### config.mk
export PLATFORM = asap7
export DESIGN_NAME = b2a_rand_gen
export DESIGN_NICKNAME = d
export VERILOG_FILES = /design/src/rtl/b2a_rand_gen.sv
export SDC_FILE = /design/constraint.sdc
export NUM_CORES = 1
export LEC_CHECK = 0
export ABC_AREA = 1
export BUFFER_PORTS_ARGS = -buffer_cell BUFx4_ASAP7_75t_R
export CELL_PAD_IN_SITES_DETAIL_PLACEMENT = 2
export CELL_PAD_IN_SITES_GLOBAL_PLACEMENT = 2
export CORE_UTILIZATION = 33
export CORNER = BC
export CTS_CLUSTER_DIAMETER = 20
export DETAILED_ROUTE_END_ITERATION = 10
export PLACE_DENSITY_LB_ADDON = 0.3
export SLEW_MARGIN = 30
export SYNTH_ARGS = -nofsm -noshare
export SYNTH_HDL_FRONTEND = slang
export SYNTH_SLANG_ARGS = --single-unit
### constraint.sdc
# times in ps, capacitances in fF
create_clock -name clk_i -period 180 [get_ports clk_i]
set_clock_uncertainty 15 [all_clocks]
set_input_delay 9 -clock clk_i [delete_from_list [all_inputs] [get_ports clk_i]]
set_output_delay 9 -clock clk_i [all_outputs]
set_load 3 [all_outputs]
### src/rtl/b2a_rand_gen.sv
// Random-word source for B2A unmasking: RANDNUM independent xorshift32 lanes, registered outputs, one-cycle seed-to-valid latency.
// Backpressure: lanes advance only on i_en while valid; after RESEED_INTERVAL draws o_rvld drops until a new seed arrives.
module b2a_rand_gen #(
    parameter int K_WIDTH         = 32,
    parameter int RANDNUM         = 2,
    parameter int RESEED_INTERVAL = 1024,
    parameter int CNT_W           = 16
) (
    input  logic                       clk_i,
    input  logic                       rst_ni,
    input  logic                       i_seed_vld,
    input  logic [K_WIDTH*RANDNUM-1:0] i_seed,
    input  logic                       i_en,
    output logic [K_WIDTH*RANDNUM-1:0] o_n,
    output logic                       o_rvld,
    output logic                       o_expired,
    output logic [CNT_W-1:0]           o_cnt
);

    typedef enum logic [1:0] {
        IDLE    = 2'd0,
        RUN     = 2'd1,
        EXPIRED = 2'd2
    } state_t;

    localparam bit               EXPIRE_EN = (RESEED_INTERVAL != 0);
    localparam logic [CNT_W-1:0] LAST_CNT  = CNT_W'(RESEED_INTERVAL - 1);
    localparam logic [CNT_W-1:0] CNT_ONE   = CNT_W'(1);
    localparam logic [CNT_W-1:0] CNT_MAX   = {CNT_W{1'b1}};

    state_t                     state_q, state_d;
    logic [K_WIDTH*RANDNUM-1:0] lane_q, lane_d;
    logic [K_WIDTH*RANDNUM-1:0] seed_fix, lane_step;
    logic [CNT_W-1:0]           cnt_q, cnt_d;
    logic                       draw;
    logic                       last_draw;

    // Taps are fixed for a 32-bit word; K_WIDTH other than 32 is unsupported.
    function automatic logic [K_WIDTH-1:0] xorshift32(input logic [K_WIDTH-1:0] x);
        logic [K_WIDTH-1:0] y;
        y = x ^ (x << 13);
        y = y ^ (y >> 17);
        y = y ^ (y << 5);
        return y;
    endfunction

    // Each lane only ever sees its own seed slice and its own state.
    for (genvar g = 0; g < RANDNUM; g++) begin : g_lane
        assign seed_fix[g*K_WIDTH +: K_WIDTH] =
            (i_seed[g*K_WIDTH +: K_WIDTH] == '0) ? K_WIDTH'(g + 1)
                                                 : i_seed[g*K_WIDTH +: K_WIDTH];
        assign lane_step[g*K_WIDTH +: K_WIDTH] = xorshift32(lane_q[g*K_WIDTH +: K_WIDTH]);
    end

    // A seed strobe always wins over a simultaneous draw request.
    assign draw      = (state_q == RUN) && i_en && !i_seed_vld;
    assign last_draw = draw && EXPIRE_EN && (cnt_q == LAST_CNT);

    always_comb begin
        state_d = state_q;
        lane_d  = lane_q;
        cnt_d   = cnt_q;
        if (i_seed_vld) begin
            lane_d  = seed_fix;
            cnt_d   = '0;
            state_d = RUN;
        end else if (draw) begin
            lane_d = lane_step;
            if (!EXPIRE_EN) begin
                cnt_d = (cnt_q == CNT_MAX) ? cnt_q : cnt_q + CNT_ONE;
            end else begin
                cnt_d = cnt_q + CNT_ONE;
            end
            if (last_draw) begin
                state_d = EXPIRED;
            end
        end
    end

    always_ff @(posedge clk_i or negedge rst_ni) begin
        if (!rst_ni) begin
            state_q <= IDLE;
        end else begin
            state_q <= state_d;
        end
    end

    always_ff @(posedge clk_i or negedge rst_ni) begin
        if (!rst_ni) begin
            lane_q <= '0;
            cnt_q  <= '0;
        end else begin
            lane_q <= lane_d;
            cnt_q  <= cnt_d;
        end
    end

    assign o_n       = lane_q;
    assign o_rvld    = (state_q == RUN);
    assign o_expired = (state_q == EXPIRED);
    assign o_cnt     = cnt_q;

endmodule

### asap7_excerpts/config.mk
# From asap7/config.mk (excerpt)
# The design's config.mk overrides what is set with ?=.
export DONT_USE_CELLS          = *x1p*_ASAP7* *xp*_ASAP7*
export DONT_USE_CELLS          += SDF* ICG*
export IO_PLACER_H             ?= M4
export IO_PLACER_V             ?= M5
export MIN_ROUTING_LAYER       ?= M2
export MIN_CLK_ROUTING_LAYER   ?= M4
export MAX_ROUTING_LAYER       ?= M7
### asap7_excerpts/tech.lef
# From asap7/lef/asap7_tech_1x_201209.lef (excerpt)
LAYER M1
  TYPE ROUTING ;
  DIRECTION VERTICAL ;
  PITCH 0.036 ;
  WIDTH 0.018 ;
END M1
LAYER M2
  TYPE ROUTING ;
  DIRECTION HORIZONTAL ;
  WIDTH 0.018 ;
  PITCH 0.045 0.036 ;
END M2
LAYER M3
  TYPE ROUTING ;
  DIRECTION VERTICAL ;
  PITCH 0.036 ;
  WIDTH 0.018 ;
END M3
LAYER M4
  TYPE ROUTING ;
  DIRECTION HORIZONTAL ;
  PITCH 0.048 ;
  WIDTH 0.024 ;
END M4
LAYER M5
  TYPE ROUTING ;
  DIRECTION VERTICAL ;
  PITCH 0.048 ;
  WIDTH 0.024 ;
END M5
LAYER M6
  TYPE ROUTING ;
  DIRECTION HORIZONTAL ;
  PITCH 0.064 ;
  WIDTH 0.032 ;
END M6
LAYER M7
  TYPE ROUTING ;
  DIRECTION VERTICAL ;
  PITCH 0.064 ;
  WIDTH 0.032 ;
  TYPE ROUTING ;
  DIRECTION VERTICAL ;
END M7
# From asap7/lef/asap7sc7p5t_28_R_1x_220121a.lef (excerpt)
SITE asap7sc7p5t
  CLASS CORE ;
  SIZE 0.054 BY 0.270 ;
END asap7sc7p5t
### asap7_excerpts/setRC.tcl
# From asap7/setRC.tcl (excerpt)
# kohm/um and fF/um, for estimates until the routed wires are extracted.
set_layer_rc -layer M2 -resistance 4.62311E-02 -capacitance 1.84542E-01
set_layer_rc -layer M3 -resistance 3.63251E-02 -capacitance 1.53955E-01
set_layer_rc -layer M4 -resistance 2.03083E-02 -capacitance 1.89434E-01
set_layer_rc -layer M5 -resistance 1.93005E-02 -capacitance 1.71593E-01
set_layer_rc -layer M6 -resistance 1.18619E-02 -capacitance 1.76146E-01
set_layer_rc -layer M7 -resistance 1.25311E-02 -capacitance 1.47030E-01
set_wire_rc -signal -resistance 3.23151E-02 -capacitance 1.73323E-01
set_wire_rc -clock -resistance 5.13971E-02 -capacitance 1.44549E-01
### asap7_excerpts/cells.lib
/* Excerpt of the cell library that the flow read, with its values unchanged. Cells: for some kinds
   of gate, the type with the most total area after synthesis of the first run. It also covers part
   of the worst setup path after synthesis of the first run. Delay tables are given for some arcs of
   that path, cut to the rows and columns near its slews and loads. Where several tables fit an
   arc's edges, the slowest sets its delay; tables that set no delay on this path are left out. The
   other tables are samples, cut to their first index points. All files have the units and
   conditions of the first. Everything else is left out. */
/* asap7/lib/NLDM/asap7sc7p5t_AO_RVT_FF_nldm_211120.lib.gz */
library (asap7sc7p5t_AO_RVT_FF_nldm_211120) {
  delay_model : table_lookup;
  capacitive_load_unit (1,ff);
  leakage_power_unit : "1pW";
  time_unit : "1ps";
  voltage_unit : "1V";
  nom_temperature : 0;
  nom_voltage : 0.77;
  operating_conditions (PVT_0P77V_0C) {
    process : 1;
    temperature : 0;
    voltage : 0.77;
  }
  lu_table_template (delay_template_7x7_x1) {
    variable_1 : input_net_transition;
    variable_2 : total_output_net_capacitance;
  }
  cell (AO21x1_ASAP7_75t_R) {
    area : 0.08748;
    pin (Y) {
      direction : output;
      function : "(A1 * A2) + (B)";
      timing () {
        related_pin : "A1";
        timing_sense : positive_unate;
        timing_type : combinational;
        cell_fall (delay_template_7x7_x1) {
          index_1 ("10, 20");
          index_2 ("0.72, 1.44");
          values ( \
            "15.7496, 17.9323", \
            "18.6259, 20.8265" \
          );
        }
      }
    }
    pin (A1) {
      direction : input;
      capacitance : 0.620008;
    }
    pin (A2) {
      direction : input;
      capacitance : 0.634173;
    }
    pin (B) {
      direction : input;
      capacitance : 0.634463;
    }
  }
  cell (AO221x1_ASAP7_75t_R) {
    area : 0.1458;
    leakage_power () {
      value : 77.6341;
    }
    pin (Y) {
      direction : output;
      function : "(A1 * A2) + (B1 * B2) + (C)";
    }
    pin (A1) {
      direction : input;
      capacitance : 0.524398;
    }
    pin (A2) {
      direction : input;
      capacitance : 0.490212;
    }
    pin (B1) {
      direction : input;
      capacitance : 0.570435;
    }
    pin (B2) {
      direction : input;
      capacitance : 0.537586;
    }
    pin (C) {
      direction : input;
      capacitance : 0.534412;
    }
  }
  cell (AOI21x1_ASAP7_75t_R) {
    area : 0.11664;
    pin (Y) {
      direction : output;
      function : "(!A1 * !B) + (!A2 * !B)";
      timing () {
        related_pin : "B";
        timing_sense : negative_unate;
        timing_type : combinational;
        when : "(A1 * !A2)";
        cell_rise (delay_template_7x7_x1) {
          index_1 ("10, 20");
          index_2 ("0.36, 0.72, 1.44");
          values ( \
            "8.05003, 9.04459, 10.9626", \
            "10.1169, 11.4443, 13.8547" \
          );
        }
      }
    }
    pin (A1) {
      direction : input;
      capacitance : 1.23979;
    }
    pin (A2) {
      direction : input;
      capacitance : 1.08977;
    }
    pin (B) {
      direction : input;
      capacitance : 1.24162;
    }
  }
}
/* asap7/lib/NLDM/asap7sc7p5t_INVBUF_RVT_FF_nldm_220122.lib.gz */
library (asap7sc7p5t_INVBUF_RVT_FF_nldm_211120) {
  lu_table_template (delay_template_7x7_x1) {
    variable_1 : input_net_transition;
    variable_2 : total_output_net_capacitance;
  }
  cell (INVx3_ASAP7_75t_R) {
    area : 0.0729;
    pin (Y) {
      direction : output;
      function : "!A";
      timing () {
        related_pin : "A";
        timing_sense : negative_unate;
        timing_type : combinational;
        cell_fall (delay_template_7x7_x1) {
          index_1 ("20, 40, 80");
          index_2 ("2.88, 5.76, 11.52");
          values ( \
            "8.23703, 11.5694, 16.7122", \
            "10.3766, 14.8628, 21.7159", \
            "12.9761, 18.9832, 28.1473" \
          );
        }
      }
    }
    pin (A) {
      direction : input;
      capacitance : 1.95945;
    }
  }
}
/* asap7/lib/NLDM/asap7sc7p5t_OA_RVT_FF_nldm_211120.lib.gz */
library (asap7sc7p5t_OA_RVT_FF_nldm_211120) {
  cell (OAI21x1_ASAP7_75t_R) {
    area : 0.11664;
    leakage_power () {
      value : 91.5746;
    }
    pin (Y) {
      direction : output;
      function : "(!A1 * !A2) + (!B)";
    }
    pin (A1) {
      direction : input;
      capacitance : 1.23921;
    }
    pin (A2) {
      direction : input;
      capacitance : 1.07892;
    }
    pin (B) {
      direction : input;
      capacitance : 1.37889;
    }
  }
}
/* asap7/lib/NLDM/asap7sc7p5t_SIMPLE_RVT_FF_nldm_211120.lib.gz */
library (asap7sc7p5t_SIMPLE_RVT_FF_nldm_250407) {
  lu_table_template (delay_template_7x7) {
    variable_1 : input_net_transition;
    variable_2 : total_output_net_capacitance;
  }
  cell (NAND2x2_ASAP7_75t_R) {
    area : 0.1458;
    pin (Y) {
      direction : output;
      function : "(!A) + (!B)";
      timing () {
        related_pin : "B";
        timing_sense : negative_unate;
        timing_type : combinational;
        cell_rise (delay_template_7x7) {
          index_1 ("10, 20, 40");
          index_2 ("1.44, 2.88, 5.76, 11.52");
          values ( \
            "7.92297, 10.0419, 14.0515, 21.8378", \
            "10.1703, 12.9648, 17.418, 25.23", \
            "13.4707, 17.103, 22.9483, 32.1045" \
          );
        }
      }
    }
    pin (A) {
      direction : input;
      capacitance : 2.09909;
    }
    pin (B) {
      direction : input;
      capacitance : 2.22176;
    }
  }
  cell (NAND3x2_ASAP7_75t_R) {
    area : 0.2916;
    pin (Y) {
      direction : output;
      function : "(!A) + (!B) + (!C)";
      timing () {
        related_pin : "B";
        timing_sense : negative_unate;
        timing_type : combinational;
        cell_rise (delay_template_7x7) {
          index_1 ("10, 20, 40");
          index_2 ("5.76, 11.52");
          values ( \
            "17.1879, 25.0688", \
            "20.5428, 28.4469", \
            "26.8286, 35.367" \
          );
        }
      }
    }
    pin (A) {
      direction : input;
      capacitance : 2.8911;
    }
    pin (B) {
      direction : input;
      capacitance : 2.82094;
    }
    pin (C) {
      direction : input;
      capacitance : 2.6173;
    }
  }
  cell (NOR2x1_ASAP7_75t_R) {
    area : 0.08748;
    cell_leakage_power : 45.8729;
    leakage_power () {
      value : 45.8729;
    }
    pin (Y) {
      direction : output;
      function : "(!A * !B)";
    }
    pin (A) {
      direction : input;
      capacitance : 1.08944;
    }
    pin (B) {
      direction : input;
      capacitance : 1.10419;
    }
  }
  cell (NOR2x2_ASAP7_75t_R) {
    area : 0.1458;
    pin (Y) {
      direction : output;
      function : "(!A * !B)";
      timing () {
        related_pin : "A";
        timing_sense : negative_unate;
        timing_type : combinational;
        cell_fall (delay_template_7x7) {
          index_1 ("10, 20");
          index_2 ("2.88, 5.76");
          values ( \
            "10.2645, 13.7471", \
            "13.02, 16.8879" \
          );
        }
      }
    }
    pin (A) {
      direction : input;
      capacitance : 2.10831;
    }
    pin (B) {
      direction : input;
      capacitance : 2.22658;
    }
  }
  cell (XOR2x2_ASAP7_75t_R) {
    area : 0.16038;
    cell_leakage_power : 157.72;
    leakage_power () {
      value : 157.72;
    }
    pin (Y) {
      direction : output;
      function : "(A * !B) + (!A * B)";
    }
    pin (A) {
      direction : input;
      capacitance : 0.995826;
    }
    pin (B) {
      direction : input;
      capacitance : 1.08174;
    }
  }
}
/* asap7/lib/NLDM/asap7sc7p5t_SEQ_RVT_FF_nldm_220123.lib */
library (asap7sc7p5t_SEQ_RVT_FF_nldm_220123) {
  lu_table_template (delay_template_7x7) {
    variable_1 : input_net_transition;
    variable_2 : total_output_net_capacitance;
  }
  power_lut_template (passive_power_template_7x1) {
    variable_1 : input_transition_time;
  }
  cell (DFFASRHQNx1_ASAP7_75t_R) {
    area : 0.37908;
    leakage_power () {
      value : 190.671;
    }
    pin (QN) {
      direction : output;
      function : "IQN";
      timing () {
        related_pin : "CLK";
        timing_sense : non_unate;
        timing_type : rising_edge;
        cell_fall (delay_template_7x7) {
          index_1 ("5, 10, 20");
          index_2 ("1.44, 2.88, 5.76, 11.52");
          values ( \
            "40.4407, 46.7566, 56.3899, 71.9257", \
            "41.9779, 48.2945, 57.9249, 73.4601", \
            "44.7739, 51.0991, 60.73, 76.2625" \
          );
        }
      }
    }
    pin (CLK) {
      direction : input;
      capacitance : 0.503152;
      internal_power () {
        when : "(!D * !RESETN * !SETN * !QN)";
        rise_power (passive_power_template_7x1) {
          index_1 ("5, 10, 20");
          values ( \
            "0.3345, 0.32966, 0.324972" \
          );
        }
      }
    }
    pin (D) {
      direction : input;
      capacitance : 0.623429;
    }
    pin (RESETN) {
      direction : input;
      capacitance : 0.802909;
    }
    pin (SETN) {
      direction : input;
      capacitance : 1.16446;
    }
    ff (IQN,IQNN) {
      clear : "!SETN";
      clocked_on : "CLK";
      next_state : "!D";
      preset : "!RESETN";
    }
  }
}
-- After elaboration in Yosys (flattened, before gate mapping)
Cells that the tools add are included.
- $add $sub $neg: 1
- eq/ne operators: 3
- muxes and demuxes: 9
- bitwise gates (word level): 6
- reduce and logical (&&, ||, !) cells: 9
- operators with widths (kind ; number):
    64-bit two-way mux ; 2
    32-bit bitwise XOR ; 4
    32-bit logical NOT ; 2
    32-bit two-way mux ; 2
    32-bit by 15-bit bitwise XOR with 32-bit output ; 2
    16-bit two-way mux ; 2
    16-bit by 1-bit adder with 16-bit output (second input constant) ; 1
    16-bit by 10-bit equality test with 1-bit output (second input constant) ; 1
    2-bit two-way mux ; 3
    2-bit nonzero test ; 2
    1-bit logical AND ; 3
    2-bit by 1-bit equality test with 1-bit output (second input constant) ; 1
    2-bit equality test (second input constant) ; 1
    2-bit AND reduction ; 1
    1-bit logical NOT ; 1
- bits in registers: 82

-- Depth between registers and ports, before layout
Gate-level depths: netlist of the first run.
- word-level depth: 7
- gate-level depth with buffers: 7
- depth with buffers taken out: 7

-- Worst setup path before layout of the first run
Ideal clock, no wire load.
- path type: flip-flop to flip-flop
- start: register state_q[1]
- end: register cnt_q[8], in the netlist o_cnt[8]
- setup time: 15.1 ps
- data arrival time: 160.2 ps
- required time: 149.9 ps
- setup slack: -10.3 ps
- cell stages (with the launch flop): 7
- buffers on the path: 0
- period minus slack after synthesis: 190.3 ps
- cell sequence: DFFASRHQNx1 NAND3x2 INVx3 NAND2x2 NOR2x2 AO21x1 AOI21x1
- cells in the longest elaborated chain, start to end: 4
- RTL lines (item ; line ; RTL):
    from (decl) ; 31 ; state_t state_q, state_d;
    from (signal assigned) ; 84 ; state_q <= state_d;
    2-bit by 1-bit equality test with 1-bit output ; 56 ; assign draw = (state_q == RUN) && i_en && !i_seed_vld;
    1-bit logical AND (2 in a row) ; 56 ;
    2-bit nonzero test (no line) ; n/a ;
    to (signal assigned) ; 94 ; cnt_q <= cnt_d;
    to (decl) ; 34 ; logic [CNT_W-1:0] cnt_q, cnt_d;
No other way between the ends.
A chain may end at the register's enable or synchronous reset.

-- Worst setup path after layout of the first run
- start: input port i_seed_vld
- end: register lane_q[20], in the netlist o_n[20]
- cells in the longest elaborated chain, start to end: 3
- RTL lines (item ; line ; RTL):
    from (decl) ; 11 ; input logic i_seed_vld,
    1-bit logical NOT ; 56 ;
    1-bit logical AND ; 56 ;
    2-bit nonzero test (no line) ; n/a ;
    to (signal assigned) ; 93 ; lane_q <= lane_d;
    to (decl) ; 32 ; logic [K_WIDTH*RANDNUM-1:0] lane_q, lane_d;
Parallel ways exist; a longest one is shown, timed or not.

-- Use of the excerpt's cells after synthesis of the first run
- cells by type (library cell ; number ; total area (um^2)):
    DFFASRHQNx1 ; 82 ; 31.085
    XOR2x2 ; 104 ; 16.680
    NOR2x1 ; 59 ; 5.161
    AO221x1 ; 32 ; 4.666
    OAI21x1 ; 35 ; 4.082
    AOI21x1 ; 8 ; 0.933
    AO21x1 ; 7 ; 0.612
    NAND2x2 ; 2 ; 0.292
    NAND3x2 ; 1 ; 0.292
    NOR2x2 ; 2 ; 0.292
    INVx3 ; 2 ; 0.146
    other types (21) ; 249 ; 22.293
    all cells ; 583 ; 86.532

-- Slew, load and delay along the worst setup path after synthesis of the first run
Ideal clock, no wire load.
- path type: flip-flop to flip-flop
- clock arrival at the launching flip-flop: 0.0 ps
- arcs (library cell ; pins ; edge in and out ; input transition (ps) ; output load (fF) ; arc delay (ps) ; arrival at the output (ps)):
    DFFASRHQNx1 ; CLK to QN ; rise to fall ; 0.0 ; 5.64 ; 54.4 ; 54.4
    NAND3x2 ; B to Y ; fall to rise ; 39.9 ; 10.47 ; 33.8 ; 88.2
    INVx3 ; A to Y ; rise to fall ; 43.7 ; 6.81 ; 16.5 ; 104.7
    NAND2x2 ; B to Y ; fall to rise ; 20.7 ; 3.56 ; 14.2 ; 118.9
    NOR2x2 ; A to Y ; rise to fall ; 16.6 ; 3.93 ; 13.4 ; 132.4
    AO21x1 ; A1 to Y ; fall to fall ; 16.0 ; 1.24 ; 19.0 ; 151.4
    AOI21x1 ; B to Y ; fall to rise ; 10.0 ; 0.62 ; 8.8 ; 160.2
- data arrival time: 160.2 ps
- required time: 149.9 ps
- setup slack: -10.3 ps

==> flow_summary_export.csv, run 1 <==
group,metric,value,unit
run_status,status,"finished, violations left",
run_status,violations,"setup timing",
clock_tree,h-tree-depth,3,
sta,post-route-period-util,1.07,
final_layout,syn2layout_area_growth,51.9,%
setup_path,cpPeakStageDelay,45,ps
synthesis,synth_xor_area_frac,0.224,
placed_design,dp_worst_setup_slack,-4.22,ps
clock_tree,cts-buffers-inserted,9,
sta,setup_viol,45,
sta,rsz0062_at_grt,"yes",
synthesis,seq_area_frac_synth,0.359,
grt,grt_max_degree,69,
setup_path,timing.rr.start,"state_q[1]$_DFFE_PN0P_",
setup_path,crit_type,"in -> reg",
placed_design,portBuffers,149,
sta,layout_min_cycle_time,192,ps
final_layout,final_core_util,0.511,
die,die_area,331,um^2
setup_path,critPathMaxFanout,68,
final_layout,regArea,31.1,um^2
grt,grt_pass1_vias,7636,
final_layout,postLayoutCellArea,131,um^2
die,io_pins,150,
setup_path,r2r_cells,5,
die,coreArea,257,um^2
pwr,ir_worst_vdd,20100,uV
die,die_h,18.2,um
sta,drv_slew,0,
setup_path,cp_common_cell,"BUFx2",
setup_path,r2r_slack,-7,ps
detailed_routing,via_count,7646,
clock_tree,root_buffer,"BUFx4",
detailed_routing,drt_first_iter_violations,155,
setup_path,crit_path_top_delay_cell,"AND2x2",
pwr,p_leak,77.2,nW
setup_path,start_kind,"primary input",
final_layout,finalNonFillerCells,1200,
setup_path,critPathArrivalTime,221,ps
sta,tightest_slew,195,ps
flow_run,drv_cap,0,
pwr,power_density,52500,nW/um^2
min_path,holdPathStages,6,
min_path,worstHoldStart,"i_seed[5]",
final_layout,multi_input_area,49.8,um^2
synthesis,yosys_warnings,1,
die,rows,59,
detailed_routing,firstDrtPassIters,4,
placed_design,post_dp_cell_area,111,um^2
synthesis,synthAdderAreaFrac,0,
final_layout,drive_gt1_frac,0.579,
detailed_routing,routed_wl,3190,um
synthesis,postSynthAreaPerCell,0.148,um^2
sta,hold_slack,1.80,ps
grt,grt_usage,0.113,
final_layout,mostFrequentLayoutCells,"217 x BUFx2, 157 x BUFx4, 104 x XOR2x2, 82 x DFFASRHQNx1, 82 x TIEHIx1",
placed_design,hpwlAfterDp,1970,um
setup_path,worst-path-buf-inv,5,
final_layout,final_common_cell,"BUFx2",
grt,grt.overflow.total,0,
die,die_w,18.2,um
clock_tree,clock_latency,49,ps
clock_tree,path_clk_slew,18,ps
setup_path,endpoint_kind,"flip-flop",
detailed_routing,drtAntennaViolNets,0,
clock_tree,cts_tree,"built",
setup_path,required,208,ps
clock_tree,cts.sinks,82,
final_layout,insertedDiodeCount,0,
synthesis,synthCells,583,
die,start_util,0.336,
sta,fin_ws,-12.2,ps
sta,hold_viol_final,0,
placed_design,placed_cells,957,
final_layout,nNetsFinal,1146,
min_path,whs_endpoint,"o_n[5]$_DFFE_PN0P_",
synthesis,netlist_area,86.5,um^2
synthesis,synth_compound_area_frac,0.183,
sta,relSlewSlack,0.391,
grt,grt_pass1_wl,4530,um
sta,timing.fmax,5200,MHz
setup_path,crit_family,"buffers and inverters",
detailed_routing,drt-wirelength-per-cell,2.66,um
final_layout,n_fill_cell,1730,
setup_path,crit_path_cell_trace,"BUFx2 -> BUFx2 -> BUFx4 -> BUFx24 -> AND2x2 -> BUFx2 -> AO221x1",
synthesis,synth_cell_types,32,
synthesis,synth_seq_cells,82,
placed_design,finalWeightedCongestion,0.549,
detailed_routing,drc,0,
detailed_routing,viasPerCell,6.37,
clock_tree,clock_path_buffers,2,
min_path,hp-class,"in -> reg",
synthesis,synth_simple_gate_area_frac,0.161,
setup_path,r2r_end,"o_n[12]$_DFFE_PN0P_",
synthesis,synth_comb_area_leader,"XOR/XNOR gates",
[cell type report]
| class | count | share of cell area |
|---|---|---|
| inverters | 87 | 0.0301 |
| clock inverters | 1 | 0.000776 |
| tie cells | 82 | 0.0273 |
| well taps | 118 | 0.0262 |
| multi-input cells | 391 | 0.379 |
| flip-flops and latches | 82 | 0.236 |
| clock buffers | 14 | 0.0121 |
| repair buffers | 425 | 0.288 |
[state kept, by name, summed over array words and instances, names as in the netlist]
register,flops
o_n,64
o_cnt,16
state_q,2
[through the flow]
stage | total power [mW] | setup TNS (ps)
floorplan | 5.18 | -402
global placement | 6.13 | -7.61
detailed placement | 6.18 | -44.4
CTS | 6.74 | -144
global route | 7.08 | -422
finish | 6.91 | -169
[what timing repair did]
item                                    4_1_cts  5_1_grt
pin swaps                                     9       22
hold endpoints to repair                    160       16
resized for setup                             9       23
cloned                                        1        1
setup buffers                                 3        9
endpoints found under the setup margin       55       83
hold buffers                                197       18
[worst register-to-register path, delay by kind of cell, from the launching register on]
family	cells	stage delay, ps
simple gates	2	56
compound gates	2	25
buf+inv	1	25
flops	1	53
[logic make-up after synthesis]
| logic type | Yosys count |
|---|---|
| AND/OR/NAND/NOR | 150 |
| XOR/XNOR | 121 |
| other | 1 |
| AO/OA/AOI/OAI | 120 |
| flip-flops | 82 |
| buffers and inverters | 109 |
[cell usage after synthesis, drive strengths merged]
cell | n | area share
AO221 | 32 | 0.054
BUF | 22 | 0.027
OA21 | 2 | 0.0024
OA211 | 1 | 0.0013
XNOR2 | 17 | 0.032
AO21 | 7 | 0.0071
NAND3 | 3 | 0.0071
AND3 | 6 | 0.0061
AND4 | 1 | 0.0012
OR4 | 1 | 0.0012
AOI21 | 8 | 0.011
DFFASRHQN | 82 | 0.36
AND2 | 44 | 0.045
TIEHI | 1 | 0.00051
NAND2 | 32 | 0.034
NOR2 | 61 | 0.063
OAI21 | 35 | 0.047
AOI211 | 3 | 0.0061
AOI22 | 32 | 0.054
XOR2 | 104 | 0.19
INV | 87 | 0.045
NOR3 | 2 | 0.0037
[per-layer routing]
metal	routed length (um)	global-route usage
M4	221	0.0231
M2	1150	0.238
M5	119	0.0274
M7	0	0
M6	0	0
M3	1700	0.257
[worst max-delay path by stage]
| stage | depth (start not counted) | slack [ps] | endpoint | startpoint |
|---|---|---|---|---|
| after floorplan | 6 | -10 | o_cnt[8]$_DFFE_PN0P_ | state_q[1]$_DFFE_PN0P_ |
| after global placement | 4 | -1 | o_n[24]$_DFFE_PN0P_ | state_q[1]$_DFFE_PN0P_ |
| after detailed placement | 4 | -4 | o_n[28]$_DFFE_PN0P_ | state_q[1]$_DFFE_PN0P_ |
| after CTS | 4 | -5 | o_n[29]$_DFFE_PN0P_ | state_q[1]$_DFFE_PN0P_ |
| after global routing | 4 | -11 | o_n[20]$_DFFE_PN0P_ | state_q[1]$_DFFE_PN0P_ |
| final | 7 | -12 | o_n[20]$_DFFE_PN0P_ | i_seed_vld |
[power breakdown]
group / switching [mW] / internal (mW)
Combinational: 2.12 / 3.11
Sequential: 0.233 / 0.979
Clock: 0.249 / 0.213
Total: 2.60 / 4.30
Power figures use the tool's default switching activity.
==> inputs of run 2 (changes only) <==
CTS_BUF_LIST = BUFx8_ASAP7_75t_R BUFx16f_ASAP7_75t_R   (was default)
==> run 2 against run 1 <==
Compared with the run above: the flow still finishes with violations (setup timing); combinational power down 2%; register-to-register slack better by 5 ps; hold slack better by 3.7 ps; flip-flop and latch count unchanged; non-clock buffer count down 48; sequential power about the same; clock-buffer cell count down 2; first-iteration DRC count down 10%; largest cell class unchanged; highest routed layer unchanged.
==> flow_summary_export.csv, run 2 (same netlist as run 1, synthesis figures left out) <==
group,metric,value,unit
run_status,status,"finished, violations left",
run_status,violations,"setup timing",
setup_path,crit_path_cell_trace,"INVx3 -> NAND3x2 -> BUFx3 -> NOR2x2 -> BUFx6f -> AO221x1",
die,io_pins,150,
sta,hold_viol_final,0,
detailed_routing,drtAntennaViolNets,0,
setup_path,crit_path_top_delay_cell,"DFFASRHQNx1",
sta,tightest_slew,116,ps
detailed_routing,wl_m4,210,um
die,die_h,18.2,um
setup_path,critPathArrivalTime,195,ps
sta,hold_slack,5.53,ps
clock_tree,clock_path_buffers,2,
grt,grt_max_degree,69,
detailed_routing,m3_length,1570,um
setup_path,critPathMaxFanout,34,
die,die_area,331,um^2
final_layout,nNetsFinal,1098,
final_layout,mostFrequentLayoutCells,"171 x BUFx2, 149 x BUFx4, 104 x XOR2x2, 85 x INVx1",
placed_design,portBuffers,149,
grt,grt_pass1_wl,4420,um
detailed_routing,drt_first_iter_violations,139,
clock_tree,h-tree-depth,3,
die,die_w,18.2,um
grt,grt_usage,0.110,
final_layout,finalNonFillerCells,1152,
die,rows,59,
placed_design,placed_cells,957,
final_layout,final_common_cell,"BUFx2",
final_layout,syn2layout_area_growth,48.2,%
setup_path,start_kind,"flip-flop",
final_layout,drive_gt1_frac,0.555,
sta,rsz0062_at_grt,"yes",
clock_tree,cts-buffers-inserted,9,
final_layout,insertedDiodeCount,0,
detailed_routing,drt-wirelength-per-cell,2.58,um
sta,timing.fmax,5510,MHz
detailed_routing,firstDrtPassIters,4,
sta,setup_viol,10,
clock_tree,cts_tree,"built",
clock_tree,path_clk_slew,13,ps
die,coreArea,257,um^2
grt,grt.overflow.total,0,
min_path,hp-class,"in -> async",
sta,layout_min_cycle_time,182,ps
final_layout,final_core_util,0.499,
sta,fin_ws,-1.53,ps
setup_path,crit_type,"reg -> reg",
placed_design,finalWeightedCongestion,0.549,
setup_path,required,193,ps
clock_tree,root_buffer,"BUFx8",
detailed_routing,routed_wl,2970,um
detailed_routing,wl_m2,1080,um
pwr,power_density,54000,nW/um^2
clock_tree,clock_latency,43,ps
sta,relSlewSlack,0.637,
clock_tree,cts.sinks,82,
setup_path,cpPeakStageDelay,45,ps
placed_design,hpwlAfterDp,1970,um
final_layout,n_fill_cell,1719,
pwr,ir_worst_vdd,18500,uV
detailed_routing,drc,0,
detailed_routing,via_count,7464,
detailed_routing,viasPerCell,6.48,
setup_path,endpoint_kind,"flip-flop",
pwr,p_leak,75.1,nW
flow_run,drv_cap,0,
die,start_util,0.336,
final_layout,largest_reg_flops,64,
sta,drv_slew,0,
sta,post-route-period-util,1.01,
grt,grt_pass1_vias,7612,
run 2: power breakdown:
part           total, mW  internal (mW)  switching [mW]
Clock              0.565          0.307           0.258
Sequential          1.21          0.983           0.228
Combinational       5.15           3.08            2.07
run 2: path summary, 6_finish.rpt:
kind,startpoint,endpoint,cells after the start,slack [ps]
worst min register to register,o_cnt[7]$_DFFE_PN0P_,o_cnt[7]$_DFFE_PN0P_,1,38
worst max register to register,state_q[0]$_DFFE_PN0P_,o_n[32]$_DFFE_PN0P_,6,-2
worst max-delay path,state_q[0]$_DFFE_PN0P_,o_n[32]$_DFFE_PN0P_,6,-2
worst min-delay path,rst_ni,o_cnt[10]$_DFFE_PN0P_,5,6
min in group clk_i,i_seed[44],o_n[44]$_DFFE_PN0P_,6,6
max in group asynchronous,rst_ni,o_n[13]$_DFFE_PN0P_,5,97
run 2: layout make-up:
class / instances / area [um^2] / share of cell area
Clock buffer: 12 / 2.10 / 0.0164
Multi-Input combinational cell: 391 / 49.7 / 0.387
Tie cell: 82 / 3.59 / 0.0280
Clock inverter: 3 / 0.190 / 0.00148
Timing Repair Buffer: 377 / 34.3 / 0.267
Inverter: 87 / 3.91 / 0.0305
Sequential cell: 82 / 31.1 / 0.242
Tap cell: 118 / 3.44 / 0.0268
run 2: metal layers:
metal | share of wire | vias up | GRT usage
M1 | - | 2686 | -
M2 | 0.36 | 4255 | 0.234
M3 | 0.53 | 426 | 0.247
M4 | 0.071 | 97 | 0.0231
M5 | 0.036 | 0 | 0.0286
M6 | 0 | 0 | 0
M7 | 0 | - | 0
run 2: metrics by stage:
stage / total power, mW / TNS (ps) / worst slack [ps] / instance area [um^2]
after floorplan: 5.18 / -402 / -10.2 / 90.3
after global placement: 6.13 / -7.61 / -1.39 / 111
after detailed placement: 6.18 / -44.4 / -4.22 / 111
after CTS: 6.85 / -15.9 / -2.30 / 127
after global routing: 7.12 / -158 / -5.53 / 128
final: 6.93 / -5.03 / -1.53 / 128
run 2: what timing repair did:
action | in CTS | in global routing
endpoints found under the hold margin | 124 | 0
endpoints found under the setup margin | 52 | 58
cloned | 2 | 0
pin swaps | 8 | 9
setup buffers | 5 | 2
resized for setup | 11 | 14
hold buffers | 171 | 0
run 2: critical path: cells and delay by family, from the launching register on:
kind                   cells  cell delay (ps)
buffers and inverters      3               52
and+or+nand+nor            2               19
DFF                        1               45
AOI/OAI and AO/OA          1               28
==> inputs of run 3 (changes only) <==
==> constraint.sdc (replaced) <==
# times in ps, capacitances in fF
create_clock -name clk_i -period 180 [get_ports clk_i]
set_clock_uncertainty 15 [all_clocks]
set_input_delay 0 -clock clk_i [delete_from_list [all_inputs] [get_ports clk_i]]
set_output_delay 0 -clock clk_i [all_outputs]
set_load 3 [all_outputs]
==> run 3 against run 2 <==
Compared with the run above: the run still ends with setup timing unresolved; cell count is 4.3% higher; largest cell class unchanged; critical endpoint is now o_n[25]$_DFFE_PN0P_; first-iteration DRC count is 15% lower; flip-flop and latch count stayed put; via count is 3.3% higher; hold slack worse by 4.9 ps.
==> flow_summary_export.csv, run 3 (same netlist as run 1, synthesis figures left out) <==
group,metric,value,unit
final_layout,finalNonFillerCells,1201,
sta,hold_slack,0.602,ps
setup_path,required,200,ps
die,coreArea,257,um^2
detailed_routing,viasPerCell,6.42,
detailed_routing,wl_m4,212,um
final_layout,final_core_util,0.509,
flow_run,drv_cap,0,
clock_tree,cts-buffers-inserted,9,
grt,grt_max_degree,69,
sta,setup_viol,15,
sta,rsz0062_at_grt,"yes",
detailed_routing,firstDrtPassIters,4,
placed_design,placed_cells,960,
pwr,ir_worst_vdd,18200,uV
pwr,pwr-share-clk,0.072,
min_path,worstHoldStart,"i_seed[0]",
min_path,hp-class,"in -> reg",
clock_tree,cts_tree,"built",
final_layout,mostFrequentLayoutCells,"219 x BUFx2, 149 x BUFx4, 104 x XOR2x2, 87 x INVx1",
final_layout,drive_gt1_frac,0.570,
die,rows,59,
die,die_area,331,um^2
placed_design,hpwlAfterDp,1960,um
setup_path,start_kind,"flip-flop",
grt,grt_pass1_wl,4450,um
pwr,power_density,52700,nW/um^2
pwr,p_comb_frac,0.752,
die,die_w,18.2,um
sta,tightest_slew,170,ps
clock_tree,clock_latency,43,ps
setup_path,critPathArrivalTime,208,ps
grt,grt_usage,0.110,
die,start_util,0.336,
final_layout,insertedDiodeCount,0,
final_layout,nNetsFinal,1147,
detailed_routing,drt_first_iter_violations,118,
sta,timing.fmax,5340,MHz
die,die_h,18.2,um
setup_path,r2r_slack,-7,ps
sta,layout_min_cycle_time,187,ps
final_layout,syn2layout_area_growth,51.2,%
final_layout,postLayoutCellArea,131,um^2
detailed_routing,drt-wirelength-per-cell,2.57,um
pwr,p_total,6.90,mW
setup_path,timing.rr.start,"state_q[1]$_DFFE_PN0P_",
run_status,violations,"setup timing",
pwr,internal_power,4.33,mW
run_status,status,"finished, violations left",
detailed_routing,via_count,7707,
sta,drv_slew,0,
detailed_routing,wl_m2,1140,um
setup_path,critPathMaxFanout,34,
placed_design,post_dp_cell_area,112,um^2
setup_path,crit_type,"reg -> reg",
detailed_routing,drtAntennaViolNets,0,
clock_tree,path_clk_slew,13,ps
placed_design,finalWeightedCongestion,0.565,
final_layout,multi_input_area,49.4,um^2
min_path,holdPathStages,6,
grt,grt_pass1_vias,7648,
clock_tree,clock_path_buffers,2,
clock_tree,h-tree-depth,3,
pwr,p_leak,76.4,nW
pwr,power_switching,2.57,mW
sta,fin_ws,-7.42,ps
final_layout,largest_reg_flops,64,
pwr,seq_power_share,0.175,
sta,post-route-period-util,1.04,
sta,hold_viol_final,0,
detailed_routing,m3_length,1610,um
setup_path,r2r_cells,4,
grt,grt.overflow.total,0,
clock_tree,root_buffer,"BUFx8",
die,io_pins,150,
setup_path,setup.worst_path.start,"state_q[1]$_DFFE_PN0P_",
final_layout,regArea,31.1,um^2
pwr,p_sw_frac,0.372,
sta,relSlewSlack,0.470,
detailed_routing,drc,0,
setup_path,endpoint_kind,"flip-flop",
final_layout,final_common_cell,"BUFx2",
sta,tns,-62.1,ps
placed_design,portBuffers,149,
clock_tree,cts.sinks,82,
final_layout,n_fill_cell,1725,
detailed_routing,routed_wl,3080,um
placed_design,dp_worst_setup_slack,-2.23,ps
## run 3: repair_timing
action	4_1_cts	5_1_grt
setup endpoints to repair	36	77
gates cloned	0	1
setup buffers	2	4
pin swaps	6	5
hold endpoints to repair	125	17
resized for setup	2	13
hold buffers	197	22
## run 3: final timing paths
| path | endpoint |
|---|---|
| max | o_n[25]$_DFFE_PN0P_ |
| min | o_n[0]$_DFFE_PN0P_ |
| max reg2reg | o_n[25]$_DFFE_PN0P_ |
| min reg2reg | o_cnt[7]$_DFFE_PN0P_ |
| max in group asynchronous | o_n[21]$_DFFE_PN0P_ |
| min in group asynchronous | o_n[57]$_DFFE_PN0P_ |
## run 3: layout make-up
| cell class | count | share of cell area |
|---|---|---|
| Tap cell | 118 | 0.0263 |
| Tie cell | 82 | 0.0274 |
| Timing Repair Buffer | 426 | 0.287 |
| Clock buffer | 9 | 0.0120 |
| Clock inverter | 6 | 0.00256 |
| Inverter | 87 | 0.0299 |
| Sequential cell | 82 | 0.238 |
| Multi-Input combinational cell | 391 | 0.377 |
## run 3: metal layers
| metal | share of wire | track usage | vias up |
|---|---|---|---|
| M1 | - | - | 2785 |
| M2 | 0.37 | 0.240 | 4379 |
| M3 | 0.52 | 0.244 | 443 |
| M4 | 0.069 | 0.0201 | 100 |
| M5 | 0.037 | 0.0262 | 0 |
| M6 | 0 | 0 | 0 |
| M7 | 0 | 0 | - |
## run 3: power groups by stage
stage / Sequential, mW / Clock (mW) / Combinational [mW]
after floorplan: 1.19 / 0 / 3.99
after global placement: 1.21 / 0 / 4.92
after detailed placement: 1.22 / 0 / 4.97
after CTS: 1.20 / 0.497 / 5.09
after global routing: 1.22 / 0.519 / 5.34
final: 1.21 / 0.498 / 5.19
## run 3: critical path, stage by stage, from the launching register on
cell and delay, ps:
DFFASRHQNx1 51, NAND3x2 24, NOR2x2 13, BUFx6f 18, AO221x1 35
